--- src/rtl/frame_capture_pingpong.sv ---
// Ping-pong frame capture buffer: arms on go, stores one frame into the hidden bank, then swaps.
// Optional checksum of the last word against the sum of the others: define FRAME_RX_CHECKSUM_EN.
module frame_capture_pingpong #(
  parameter int DATA_W    = 8,
  parameter int FRAME_LEN = 16,
  parameter int PACK      = 2,
  parameter int ADDR_W    = 8
) (
  input  logic                   clk_i,
  input  logic                   rst_i,
  input  logic [DATA_W-1:0]      rxd_i,
  input  logic                   rx_valid_i,
  input  logic                   frame_begin_i,
  input  logic                   go_i,
  input  logic                   abort_i,
  output logic                   busy_o,
  output logic                   frame_complete_o,
  output logic                   resync_err_o,
  output logic                   checksum_ok_o,
  output logic                   rd_bank_o,
  input  logic [ADDR_W-1:0]      read_addr_i,
  output logic [DATA_W*PACK-1:0] read_data_o,
  output logic [1:0]             state_o
);

  localparam int CNT_W    = $clog2(FRAME_LEN + 1);
  localparam int WA_W     = $clog2(FRAME_LEN);
  localparam int RD_WORDS = FRAME_LEN / PACK;
  localparam int RD_W     = DATA_W * PACK;
  localparam logic [CNT_W-1:0] LAST_IDX = CNT_W'(FRAME_LEN - 1);

  typedef enum logic [1:0] {
    S_IDLE  = 2'd0,
    S_ARMED = 2'd1,
    S_CAPT  = 2'd2
  } state_t;

  state_t            state_q;
  logic [CNT_W-1:0]  cnt_q;
  logic              busy_q;
  logic              frame_complete_q;
  logic              resync_err_q;
  logic              rd_bank_q;
  logic [RD_W-1:0]   read_data_q;

  logic [DATA_W-1:0] bank_q [2][FRAME_LEN];

  logic              wr_en;
  logic [WA_W-1:0]   wr_addr;
  logic              restart;
  logic              complete;
  logic [WA_W-1:0]   rd_idx;
  logic [RD_W-1:0]   rd_word_d;

  // Handshake: rxd_i and frame_begin_i are only meaningful in a cycle with rx_valid_i high;
  // there is no back-pressure, a valid word is consumed (or dropped) in the cycle it arrives.
  always_comb begin
    wr_en    = 1'b0;
    wr_addr  = '0;
    restart  = 1'b0;
    complete = 1'b0;
    if (!abort_i && rx_valid_i) begin
      if (state_q == S_ARMED && frame_begin_i) begin
        wr_en   = 1'b1;
        restart = 1'b1;
      end else if (state_q == S_CAPT) begin
        wr_en = 1'b1;
        if (frame_begin_i) begin
          restart = 1'b1;
        end else begin
          wr_addr  = cnt_q[WA_W-1:0];
          complete = (cnt_q == LAST_IDX);
        end
      end
    end
  end

  // The write bank is always the one the reader is not looking at.
  always_ff @(posedge clk_i) begin
    if (wr_en) bank_q[~rd_bank_q][wr_addr] <= rxd_i;
  end

  always_ff @(posedge clk_i or posedge rst_i) begin
    if (rst_i) begin
      state_q          <= S_IDLE;
      cnt_q            <= '0;
      busy_q           <= 1'b0;
      frame_complete_q <= 1'b0;
      resync_err_q     <= 1'b0;
      rd_bank_q        <= 1'b0;
    end else begin
      frame_complete_q <= 1'b0;
      case (state_q)
        S_IDLE: begin
          if (go_i && !abort_i) begin
            state_q      <= S_ARMED;
            busy_q       <= 1'b1;
            resync_err_q <= 1'b0;
          end
        end
        S_ARMED: begin
          if (abort_i) begin
            state_q <= S_IDLE;
            busy_q  <= 1'b0;
          end else if (restart) begin
            state_q <= S_CAPT;
            cnt_q   <= CNT_W'(1);
          end
        end
        S_CAPT: begin
          if (abort_i) begin
            state_q <= S_IDLE;
            busy_q  <= 1'b0;
            cnt_q   <= '0;
          end else if (restart) begin
            cnt_q        <= CNT_W'(1);
            resync_err_q <= 1'b1;
          end else if (complete) begin
            state_q          <= S_IDLE;
            busy_q           <= 1'b0;
            cnt_q            <= '0;
            frame_complete_q <= 1'b1;
            rd_bank_q        <= ~rd_bank_q;
          end else if (wr_en) begin
            cnt_q <= cnt_q + 1'b1;
          end
        end
        default: begin
          state_q <= S_IDLE;
          busy_q  <= 1'b0;
          cnt_q   <= '0;
        end
      endcase
    end
  end

  // Lowest-addressed word lands in the MSBs of the packed read word.
  always_comb begin
    rd_word_d = '0;
    rd_idx    = '0;
    if (int'(read_addr_i) < RD_WORDS) begin
      for (int p = 0; p < PACK; p++) begin
        rd_idx = WA_W'(int'(read_addr_i) * PACK + p);
        rd_word_d[(PACK-1-p)*DATA_W +: DATA_W] = bank_q[rd_bank_q][rd_idx];
      end
    end
  end

  always_ff @(posedge clk_i or posedge rst_i) begin
    if (rst_i) read_data_q <= '0;
    else       read_data_q <= rd_word_d;
  end

`ifdef FRAME_RX_CHECKSUM_EN
  logic [DATA_W-1:0] sum_q;
  logic              checksum_ok_q;

  // The running sum restarts on every word 0, so a resync discards the aborted prefix.
  always_ff @(posedge clk_i or posedge rst_i) begin
    if (rst_i) begin
      sum_q         <= '0;
      checksum_ok_q <= 1'b1;
    end else if (restart) begin
      sum_q <= rxd_i;
    end else if (complete) begin
      checksum_ok_q <= (rxd_i == sum_q);
    end else if (wr_en) begin
      sum_q <= sum_q + rxd_i;
    end
  end

  assign checksum_ok_o = checksum_ok_q;
`else
  assign checksum_ok_o = 1'b1;
`endif

  assign busy_o           = busy_q;
  assign frame_complete_o = frame_complete_q;
  assign resync_err_o     = resync_err_q;
  assign rd_bank_o        = rd_bank_q;
  assign read_data_o      = read_data_q;
  assign state_o          = state_q;

endmodule

--- config.mk ---
export PLATFORM = asap7
export DESIGN_NAME = frame_capture_pingpong
export DESIGN_NICKNAME = d
export VERILOG_FILES = /design/src/rtl/frame_capture_pingpong.sv
export SDC_FILE = /design/constraint.sdc
export NUM_CORES = 1
export LEC_CHECK = 0
export BUFFER_PORTS_ARGS = -buffer_cell BUFx2_ASAP7_75t_R
export CORE_MARGIN = 1
export CORE_UTILIZATION = 45
export CORNER = TC
export DETAILED_ROUTE_END_ITERATION = 6
export SLEW_MARGIN = 15
export SYNTH_ARGS = -nofsm -noshare
export SYNTH_HDL_FRONTEND = slang
export SYNTH_SLANG_ARGS = --single-unit
--- constraint.sdc ---
# times in ps, capacitances in fF
create_clock -name clk_i -period 510 [get_ports clk_i]
set_input_delay 51 -clock clk_i [delete_from_list [all_inputs] [get_ports clk_i]]
set_output_delay 51 -clock clk_i [all_outputs]
set_load 2 [all_outputs]
* Word level (Yosys, flattened, before mapping)
Memories as Yosys holds them, arrays and structs flattened.
Index checks and enable logic that the tools add are counted.
** Operators by class
- Mux-type cells :: 54
- Div/mod/pow operators :: 0
- Multiply operators :: 0
- Eq/ne operators :: 13
- Add/subtract/negate cells :: 2
- Reduce and logical (&&, ||, !) cells :: 12
- Magnitude comparators :: 5
- Shift-type cells :: 0
- Bitwise operators :: 7
** Operators with widths (count)
- 2-to-1 mux 128 bit :: 1
- binary-select mux 8 bit (select 4 bit) :: 2
- 2-to-1 mux 8 bit :: 5
- demux 8 bit (select 4 bit) :: 1
- 2-to-1 mux 5 bit :: 6
- 2-to-1 mux 1 bit :: 24
- AND reduction 4 bit :: 5
- 2-to-1 mux 16 bit :: 1
- 2-to-1 mux 4 bit :: 4
- greater-or-equal comparator 5 bit (second input constant) :: 3
- inverter 4 -> 5 bit :: 3
- one-hot mux 5 bit (3 select lines) :: 1
- 2-to-1 mux 2 bit :: 6
- != test 2 bit (second input constant) :: 6
- != test 3 bit (second input constant) :: 3
- < comparator 8 x 4 -> 1 bit (second input constant) :: 1
- one-hot mux 2 bit (3 select lines) :: 1
- adder 5 x 1 -> 5 bit (second input constant) :: 1
- equality test 5 x 4 -> 1 bit (second input constant) :: 1
- < comparator 5 x 1 -> 1 bit (second input constant) :: 1
- != test 5 bit (second input constant) :: 1
- adder 4 x 1 -> 4 bit (second input constant) :: 1
- logical AND 1 bit :: 4
- inverter 1 bit :: 4
- 7 further kinds :: 7
** Word-level totals
- Bits in read-only memories :: 0
- Memory bits (writable) :: 256
- Memories kept :: 1
- Input port bits :: 22
- Bits in registers :: 27
- Output and inout port bits :: 23
- Logic and storage cells :: 101
- Bits in latches :: 0
** Memory list
- bank_q :: words 2, width 128, rd ports 1, clocked after memory_dff 0, write ports 1, RTL line 46 : logic [DATA_W-1:0] bank_q [2][FRAME_LEN];

* Longest topological paths before layout
Gate-level depths: netlist (run 1).
- Depth after elaboration :: 10
- Mapped depth :: 10
- Mapped depth without buffers :: 5

* Worst setup path before layout (run 1)
OpenSTA, ideal clock, no wires.
- Path kind :: register -> register
- Start point :: reg state_q[0], in the netlist state_o[0]
- End point :: mem bank_q[1][101] in the netlist's numbering
- Buffers on the path :: 5
- Cell stages (with the launch flop) :: 11
- Setup slack :: 197.4 ps
- Library setup time :: 18.0 ps
- Data required time :: 492.0 ps
- Data arrival time :: 294.6 ps
- Cells stage by stage :: DFFASRHQNx1 -> BUFx12f -> INVx8 -> OR5x1 -> BUFx6f -> BUFx12f -> OR4x1 -> BUFx6f -> BUFx12f -> NAND2x1 -> OA21x2
** Between the ends
- Word-level cells in the longest chain between the ends :: 10
- Elaborated cells on any way between the ends :: 17
- Classes of those cells :: order compare: 2; eq/ne: 2; mux: 10; bitwise: 1; reduce/logical: 2
** RTL lines
- start, declared :: RTL line 38 : state_t state_q;
- start signal, assigned :: RTL line 85 : state_q <= S_IDLE;
- start signal, assigned :: RTL line 96 : state_q <= S_ARMED;
- start signal, assigned :: RTL line 103 : state_q <= S_IDLE;
- equality test 2 bit or equality test 2 x 1 -> 1 bit (tied branches) :: RTL line 66, 63
- 2-to-1 mux 4 bit or logical AND 1 bit (tied branches) :: RTL line 66, 63
- 2-to-1 mux 4 bit :: RTL line 63 : if (state_q == S_ARMED && frame_begin_i) begin
- 2-to-1 mux 4 bit :: RTL line 62 : if (!abort_i && rx_valid_i) begin
- inverter 4 -> 5 bit :: RTL line 80 : if (wr_en) bank_q[~rd_bank_q][wr_addr] <= rxd_i;
- greater-or-equal comparator 5 bit (not written as such) or < comparator 5 x 1 -> 1 bit (tied branches) :: RTL line 80
- logical AND 1 bit (not written as such) :: RTL line 80
- 2-to-1 mux 8 bit (not written as such) :: RTL line 80
- demux 8 bit (select 4 bit) :: RTL line 80
- 2-to-1 mux 128 bit (not written as such) * :: RTL line 80
- end, declared :: RTL line 46
Mark *: on every way between the ends. The rest lies on a longest branch, timed or not.

* Final worst setup path (run 1)
- Start point :: reg rd_bank_q, in the netlist rd_bank_o
- End point :: out rd_bank_o
** RTL lines
- start, declared :: RTL line 43 : logic rd_bank_q;
- start signal, assigned :: RTL line 123 : rd_bank_q <= ~rd_bank_q;
- end, declared :: RTL line 20 : output logic rd_bank_o,
No word-level cell between the ends.

==> flow_summary.ini, run 1 <==
[setup_path]
r2r_start = state_o[0]
r2r-end = bank_q[0][98]
start_kind = register
critPathCapture = rd_bank_o
crit_arrival_ps = 362
r2r_cells = 5
cp_slowest_cell = DFFASRHQNx1
slowest_delay_ps = 96
cp-end-kind = output port
path_cells = INVx3 -> BUFx6f -> BUFx2
critPathMaxFanout = 41
crit_start = rd_bank_o
r2r_slack_ps = 110
setup.worst_path.class = register to output port
worstPathRequired_ps = 459

[synth]
yosysWarnings = 1
ys_seq_area_share_pct = 43.1
synth_area_um2 = 197
synth_area_leaders = DFFHQNx1, NAND2x1, OA21x2
yosysUniqueCellTypes = 30
yosys.area.top_type_share_pct = 37.9
synth_xor_area_share_pct = 0.326
yosysTopAreaCell = DFFHQNx1
synth_ff_type = DFFHQNx1
syn_area_per_cell_um2 = 0.131
synthCells = 1498
synth-compound-area-share_pct = 24.8
synth_fa_ha_area_share_pct = 0
yosys.area_share.simple_pct = 21.9
synth-seq-cells = 283
synth_comb_area_leader = compound AO/OA/AOI/OAI gates
synthArstFlopShare_pct = 9.54

[sta]
setup_violations = 0
slew_headroom_pct = 37.0
grt_setup_unrepaired = false
hold_viol_final = 0
finClkSkew_ps = 7.24
worst_pin_slew_ps = 202
fin_crit_sh_pct = 81.0
fin_crit_ps = 413
finalSetupTns_ps = 0
clock.fmax_mhz = 2420
maxSlewViolCount = 0

[die]
rows = 77
die_w_um = 22.9
dieArea_um2 = 525
start_util_pct = 45.4
core_area_um2 = 433
die_y_um = 22.9
pin_count = 45

[routing]
wl_m3_um = 1860
vias_per_cell = 7.70
dr_wl_m4_um = 336
wirelength_m2_um = 1760
finalWirelength_um = 4030
vias = 12800
wl_per_cell_um = 2.42
drtIter0Drc = 251
final_antenna_net_count = 0
drc = 0
firstDrtPassIters = 4

[clock_network]
root_buffer = BUFx4
tritoncts = done
clk-insertion-delay-late_ps = 99
cts-resized-gates = 0
htree_num_levels = 2
cts_hold_buf = 1
cts_num_sinks = 283
cts_buffer_depth = 3
cts_made_buffers = 36
postCtsSetupBuffers = 0
clk_pin_slew_worst_paths_ps = 15

[final_layout]
fillers = 2171
antennaDiodeCount = 0
area.growth.synth_to_final_pct = 3.13
nets = 1509
final_cells = 1663
drive_gt1_share_pct = 31.1

[min_path]
hold_class = input pin to asynchronous set/reset pin

[pwr]
leakagePower_nw = 189
power.density_nw_per_um2 = 6710
power.total_mw = 1.36
ir_drop_mv = 2.75

[placement]
place_congestion = 0.570
dp_hpwl_um = 2420
dp.cells = 1596
io_buffers = 43

[global_route]
grt_pass1_vias = 11000
grt_max_degree = 95
overflow = 0
grt_pass1_wl_um = 6120
grt_usage_pct = 9.14

[run]
drv_cap = 0

[run_status]
status = completed
==> placed cells by master (no fill, tap or decap), types with 28 or more instances in the layout <==
| cell type | netlist | layout |
|---|---|---|
| NAND2x1 | 348 | 348 |
| DFFHQNx1 | 256 | 256 |
| OA21x2 | 185 | 185 |
| INVx1 | 137 | 136 |
| OA211x2 | 97 | 97 |
| OAI21x1 | 91 | 91 |
| BUFx2 | 84 | 60 |
| AO21x1 | 54 | 54 |
| BUFx8 | 0 | 32 |
| OR4x1 | 30 | 30 |
| TIEHIx1 | 1 | 28 |
==> synth_stat cells, types with 11 or more instances <==
| cell | count |
|---|---|
| INVx1 | 137 |
| NOR2x1 | 12 |
| NAND2x1 | 348 |
| AO222x2 | 16 |
| BUFx3 | 33 |
| AO21x1 | 54 |
| OR3x1 | 19 |
| OAI21x1 | 91 |
| DFFASRHQNx1 | 27 |
| AND3x1 | 11 |
| OA21x2 | 185 |
| OA211x2 | 97 |
| OR4x1 | 30 |
| AND4x1 | 18 |
| OR2x2 | 27 |
| DFFHQNx1 | 256 |
| BUFx2 | 84 |
==> worst max-delay path, delay by kind of cell (launching register included) <==
kind / cells / cell delay [ps]
flip-flops: 1 / 96
buffers and inverters: 3 / 164
==> metrics by stage <==
stage               instance area (um^2)  hold WS [ps]  setup WS (ps)  util (%)
finish                               203          7.64           97.0      46.8
floorplan                            198          50.3            197         -
detailed placement                   194          52.2            120      44.8
CTS                                  202         0.421           89.3      46.7
global placement                     194          51.7            121      44.8
global route                         203          3.56           74.4      46.8
==> final cells by class <==
class | count | area [um^2] | area share, %
inverters | 141 | 6.34 | 3.12
tie cells | 28 | 1.22 | 0.603
multi-input cells | 931 | 92.5 | 45.6
clock inverters | 2 | 0.146 | 0.0718
well taps | 154 | 4.49 | 2.21
flip-flops and latches | 283 | 84.9 | 41.8
repair buffers | 66 | 5.38 | 2.65
clock buffers | 58 | 7.99 | 3.94
==> worst min path at each step <==
stage,to,cells past startpoint,slack (ps),startpoint
2_1_floorplan,bank_q[1][112],1,50,bank_q[1][112]
5_1_grt,frame_complete_o,5,4,rst_i
6_report,read_data_o[12],5,8,rst_i
3_3_place_gp,bank_q[1][46],1,52,bank_q[1][46]
3_5_place_dp,bank_q[1][76],1,52,bank_q[1][76]
4_1_cts,cnt_q[0],3,0.4,abort_i
==> layer usage <==
layer / vias to the layer above / share of wire [%] / global-route usage, %
M3: 614 / 46 / 17.2
M4: 73 / 8.3 / 2.27
M6: 0 / 0 / 0
M5: 0 / 2.0 / 1.62
M7: - / 0 / 0
M1: 4925 / - / -
M2: 7197 / 44 / 23.7
==> power by group <==
group	internal (mW)	leakage, nW	switching (mW)
Clock	0.283	10.4	0.235
Sequential	0.669	59.1	0.0259
Combinational	0.0700	119	0.0785
==> logic make-up after synthesis <==
logic type	Yosys count
compound gates	446
xor+xnor	4
simple gates	481
other cells	1
buf+inv	283
flops	283
==> state kept, by name, indices dropped and copies added (netlist names) <==
name / count
rd_bank_o: 1
resync_err_o: 1
busy_o: 1
cnt_q: 5
read_data_o: 16
frame_complete_o: 1
bank_q: 256
state_o: 2
Note: power is estimated with default switching activity, not from simulation.
==> run 2, diff against run 1 <==
ABC_AREA = 1   (was not set)
clock period = 392 ps   (was 510 ps; I/O delays follow)
==> run 2 against run 1 <==
  * Sequential share of layout area is 9.5 points lower
  * Clock skew is 2.4 ps higher
  * Synthesized area increased by 27%
  * Largest power group unchanged
  * Critical endpoint is now bank_q[1][60]
  * Highest routed layer unchanged
  * Setup slack worse by 60 ps
  * Clock power up 40%
  * Synthesized cell count up 31%
==> flow_summary.ini, run 2 <==
[run_status]
status = completed

[sta]
setup_violations = 0
grt_setup_unrepaired = false
maxSlewViolCount = 0
slew_headroom_pct = 41.6
hold_viol_final = 0
clock.fmax_mhz = 2820
fin_crit_sh_pct = 90.6
worst_pin_slew_ps = 187
finalSetupTns_ps = 0
fin_crit_ps = 355
finClkSkew_ps = 9.66

[final_layout]
nets = 1992
final_common_cell = OAI21x1
antennaDiodeCount = 0
stdcell_area_um2 = 262
fillers = 2784
final_cell_mix = OAI21x1, INVx1, NAND2x1, DFFHQNx1, AO21x1
largest_register_ffs = 256
top_register = bank_q
area.growth.synth_to_final_pct = 5.11
drive_gt1_share_pct = 14.1

[global_route]
overflow = 0
grt_usage_pct = 9.57
grt_util_m4_pct = 1.25
grtUsagem3_pct = 19.3
grt_max_degree = 93
grt_pass1_vias = 14400
grt.busiest_layer = M2
grt_use_m2_pct = 24.6
grt_pass1_wl_um = 7940

[clock_network]
clk_pin_slew_worst_paths_ps = 16
postCtsSetupBuffers = 0
cts_buffer_depth = 3
cts_made_buffers = 19
root_buffer = BUFx8
cts_num_sinks = 283
htree_num_levels = 1
clk-insertion-delay-late_ps = 91
tritoncts = done

[die]
die_y_um = 25.6
pin_count = 45
die_w_um = 25.6
core_area_um2 = 545
start_util_pct = 45.8
rows = 86
dieArea_um2 = 653

[routing]
drc = 0
vias_per_cell = 7.45
drtIter0Drc = 307
firstDrtPassIters = 4
wl_per_cell_um = 2.40
vias = 16100
final_antenna_net_count = 0
finalWirelength_um = 5170

[synth]
synthArstFlopShare_pct = 9.54
yosysTopAreaCell = DFFHQNx1
synth_common_cells = OAI21x1, INVx1, DFFHQNx1, NAND2x1, AO21x1
yosysWarnings = 1
synth-seq-cells = 283
yosys.area.top_type_share_pct = 29.9
yosysUniqueCellTypes = 33
synth_area_um2 = 250
synth_ff_type = DFFHQNx1
syn_area_per_cell_um2 = 0.128
synth.most_common_cell = OAI21x1
synth_area_leaders = DFFHQNx1, OAI21x1, NAND3x1
ys_seq_area_share_pct = 34.0
synthCells = 1955

[setup_path]
critPathMostFrequentCell = NAND2x1
r2r_start = state_o[0]
r2r_cells = 8
cp-end-kind = register
worstPathRequired_ps = 464
critPathBufInv = 2
slowest_delay_ps = 92
crit_start = state_o[0]
setup.worst_path.class = register to register
crit_arrival_ps = 427
path_cells = BUFx3 -> XNOR2x2 -> INVx1 -> NAND2x1 -> AOI21x1 -> NAND2x2 -> OAI21x1 -> NAND2x1
cp_num_cells = 8
crit_family = simple AND/OR/NAND/NOR gates
start_kind = register
cp_slowest_cell = DFFASRHQNx1
critPathMaxFanout = 16

[run]
drv_cap = 0

[placement]
place_congestion = 0.563
place_area_um2 = 254
io_buffers = 43
dp_hpwl_um = 3430

[pwr]
ir_drop_mv = 3.61
power.density_nw_per_um2 = 6680
leakagePower_nw = 239

[min_path]
hold_class = input pin to register
min_from = rxd_i[5]
holdPathStages = 2
run 2: cell types whose count changed after synthesis, sizes merged, moves of 19 or more:
cell | before | now
OA21 | 185 | 47
OR4 | 30 | 0
NOR2 | 12 | 57
OR2 | 27 | 0
OAI21 | 91 | 325
NAND2 | 348 | 275
BUF | 142 | 161
NAND3 | 0 | 210
OA211 | 97 | 0
AOI21 | 0 | 65
INV | 141 | 294
AO21 | 54 | 207
OR3 | 19 | 0
run 2: layout make-up:
cell class / count / area (um^2) / share of cell area, %
timing repair buffer: 128 / 13.2 / 5.02
inverter: 294 / 13.3 / 5.07
tap: 172 / 5.02 / 1.91
clock buffer: 30 / 7.38 / 2.81
sequential: 283 / 84.9 / 32.3
multi-input combinational: 1216 / 137 / 52.1
tie: 28 / 1.22 / 0.467
clock inverter: 4 / 0.729 / 0.278
run 2: worst register-to-register path, stage by stage, from the launching register on:
cell         delay (ps)
DFFASRHQNx1          92
BUFx3                38
XNOR2x2              32
INVx1                16
NAND2x1              18
AOI21x1              32
NAND2x2              70
OAI21x1              25
NAND2x1              17
run 2: cell families after synthesis:
logic type	after synthesis	synth area share, %
compound gates	647	27.6
xor+xnor	3	0.193
buf+inv	455	11.2
flops	283	34.0
other cells	1	0.0175
simple gates	566	27.0
run 2: routing by layer:
metal / wire, um / up-vias / share of wire (%)
M7: 0 / - / 0
M6: 0 / 0 / 0
M5: 82 / 0 / 1.6
M4: 335 / 68 / 6.5
M3: 2530 / 596 / 49
M2: 2220 / 9100 / 43
M1: - / 6289 / -
run 2: through the flow:
stage	std cells	power [mW]	hold slack, ps	setup slack (ps)	utilization (%)
after floorplan	1982	1.02	54.8	83.4	-
after global placement	2116	1.05	60.1	42.4	46.6
after global routing	2155	1.79	3.27	23.5	48.1
after detailed placement	2116	1.05	60.8	40.7	46.6
after CTS	2155	1.76	3.28	39.9	48.1
final	2155	1.75	7.08	37.0	48.1
run 2: path summary, 6_finish.rpt:
kind                             endpoint  slack (ps)
max                         bank_q[1][60]          37
min                          bank_q[1][5]           7
max reg2reg                 bank_q[1][60]          37
min reg2reg                bank_q[0][102]          61
max in group asynchronous        cnt_q[3]         337
min in group asynchronous  read_data_o[1]          19
run 2: where the power goes:
part / switching (mW) / internal, mW
clock network: 0.330 / 0.396
registers: 0.0110 / 0.850
logic: 0.112 / 0.0535
run 2: repair_timing:
action,CTS,global route
resized for setup,0,0
hold endpoints to repair,29,0
hold buffers,5,0
==> run 3, diff against run 2 <==
CORE_UTILIZATION = 55   (was 45)
GPL_TIMING_DRIVEN = 0   (was not set)
PLACE_DENSITY = 0.74   (was not set)
==> run 3 against run 2 <==
  * The run now ends with negative hold slack unresolved
  * Worst hold slack worse by 7.7 ps
  * Clock skew up 1.7 ps
  * Sequential share of layout area is 0.42 points lower
  * Die area is 17% lower
  * Clock-buffer cell count is 4 lower
  * Sequential power about the same
  * Global-route usage grew 5.2 points
  * Non-clock buffer count is 79 higher
  * Cell count increased by 2.8%
  * Power decreased by 2.9%
  * Routed wire length grew 29%
  * Largest power group unchanged
==> flow_summary.ini, run 3 (synthesis gave the netlist of run 2 again) <==
[sta]
maxSlewViolCount = 0
setup_violations = 0
worst_pin_slew_ps = 106
holdWs_ps = -0.624
layout_setup_ws_ps = 36.1
finalSetupTns_ps = 0
slew_headroom_pct = 66.8
fin_crit_sh_pct = 90.8
clock.fmax_mhz = 2810
grt_setup_unrepaired = false
fin_crit_ps = 356
hold_viol_final = 1
finClkSkew_ps = 11.4

[placement]
dp_hpwl_um = 4960
place_congestion = 0.657
dp.cells = 2171
io_buffers = 33
pre_cts_ws_ps = 42.4

[final_layout]
top_register = bank_q
largest_register_ffs = 256
fillers = 2381
final_cell_mix = OAI21x1, INVx1, NAND2x1, DFFHQNx1, AO21x1
area.growth.synth_to_final_pct = 6.49
antennaDiodeCount = 0
nets = 2070
final_cells = 2216
final_common_cell = OAI21x1
drive_gt1_share_pct = 17.2

[pwr]
swShare_pct = 26.6
pwr-share-comb_pct = 10.2
leakagePower_nw = 244
seqPwrFrac_pct = 50.5
ir_drop_mv = 4.95
pwr-share-clk_pct = 39.4
p_int_mw = 1.25
power.switching_mw = 0.453
power.density_nw_per_um2 = 6400

[clock_network]
root_buffer = BUFx8
cts_buffer_depth = 3
htree_num_levels = 1
tritoncts = done
cts_num_sinks = 283
cts_made_buffers = 18
clk-insertion-delay-late_ps = 93
clk_pin_slew_worst_paths_ps = 26

[routing]
drc = 0
dr_wl_m4_um = 939
wl_m3_um = 3180
wl_per_cell_um = 3.02
firstDrtPassIters = 5
finalWirelength_um = 6690
vias_per_cell = 8.01
vias = 17700
wirelength_m2_um = 2330
final_antenna_net_count = 0
drtIter0Drc = 334

[setup_path]
r2r_cells = 8
start_kind = register
r2r_slack_ps = 42
cp_slowest_cell = DFFASRHQNx1
path_cells = BUFx3 -> INVx2 -> BUFx5 -> BUFx12f -> BUFx2
critPathCapture = rd_bank_o
crit_arrival_ps = 317
r2r-end = bank_q[0][110]
critPathMaxFanout = 19
crit_start = rd_bank_o
r2r_start = cnt_q[0]
cp-end-kind = output port
worstPathRequired_ps = 353
setup.worst_path.class = register to output port
slowest_delay_ps = 55

[run_status]
status = finished with violations
violations = negative hold slack

[die]
rows = 78
core_area_um2 = 448
dieArea_um2 = 543
die_w_um = 23.3
start_util_pct = 55.7
die_y_um = 23.3
pin_count = 45

[global_route]
grt_pass1_vias = 15700
grt_max_degree = 28
grt_pass1_wl_um = 9590
overflow = 0
grt_usage_pct = 14.8

[min_path]
hold_class = input pin to register

[run]
drv_cap = 0
==> run 3: cell types whose count changed in the layout (fill, tap and decap cells not counted), moves of 3 or more <==
cell	previous run	this run
BUFx2	52	142
BUFx3	43	25
BUFx4	0	11
BUFx6f	32	25
BUFx10	6	1
BUFx12f	0	3
BUFx4f	2	5
INVx3	1	4
==> run 3: cell type report <==
type	instances	area (um^2)	area share [%]
Tap cell	156	4.55	1.71
Multi-Input combinational cell	1216	137	51.4
Sequential cell	283	84.9	31.9
Tie cell	28	1.22	0.461
Clock buffer	26	6.43	2.42
Timing Repair Buffer	48	3.65	1.37
Inverter	294	13.2	4.98
Clock inverter	6	0.496	0.186
Buffer	159	14.7	5.53
==> run 3: how the worst min path moves through the flow <==
stage,to,cells after the start,slack [ps],from
floorplan,busy_o,1,55,busy_o
global placement,busy_o,1,57,busy_o
detailed placement,busy_o,1,58,busy_o
CTS,bank_q[0][38],3,0.4,rxd_i[6]
global route,bank_q[0][38],3,0.3,rxd_i[6]
finish,bank_q[0][54],3,-0.6,rxd_i[6]
==> run 3: repair_timing <==
item | CTS | global route
endpoints found under the hold margin | 39 | 7
endpoints found under the setup margin | 1 | 1
setup buffers | 0 | 0
hold buffers | 10 | 3
gates resized for setup | 5 | 0
==> run 3: layer usage <==
metal	GRT usage [%]	part of all wire, %	vias to the layer above
M2	34.2	35	9825
M7	0	0	-
M5	3.73	3.7	0
M4	4.83	14	160
M3	29.4	47	1319
M1	-	-	6442
M6	0	0	0
==> run 3: power by group through the flow <==
stage | sequential [mW] | combinational (mW) | clock (mW)
finish | 0.859 | 0.173 | 0.670
global route | 0.858 | 0.180 | 0.692
CTS | 0.861 | 0.171 | 0.667
detailed placement | 0.887 | 0.168 | 0
global placement | 0.887 | 0.167 | 0
floorplan | 0.886 | 0.138 | 0
==> run 3: per-stage QoR <==
| step | utilization [%] | area (um^2) | power [mW] |
|---|---|---|---|
| after CTS | 59.3 | 266 | 1.70 |
| after detailed placement | 57.5 | 258 | 1.06 |
| final | 59.3 | 266 | 1.70 |
| after floorplan | - | 251 | 1.02 |
| after global routing | 59.3 | 266 | 1.73 |
| after global placement | 57.5 | 258 | 1.05 |
==> run 3: worst max-delay path: cells and delay by family (launching register included) <==
kind	cells	cell delay, ps
buf+inv	5	151
flops	1	55
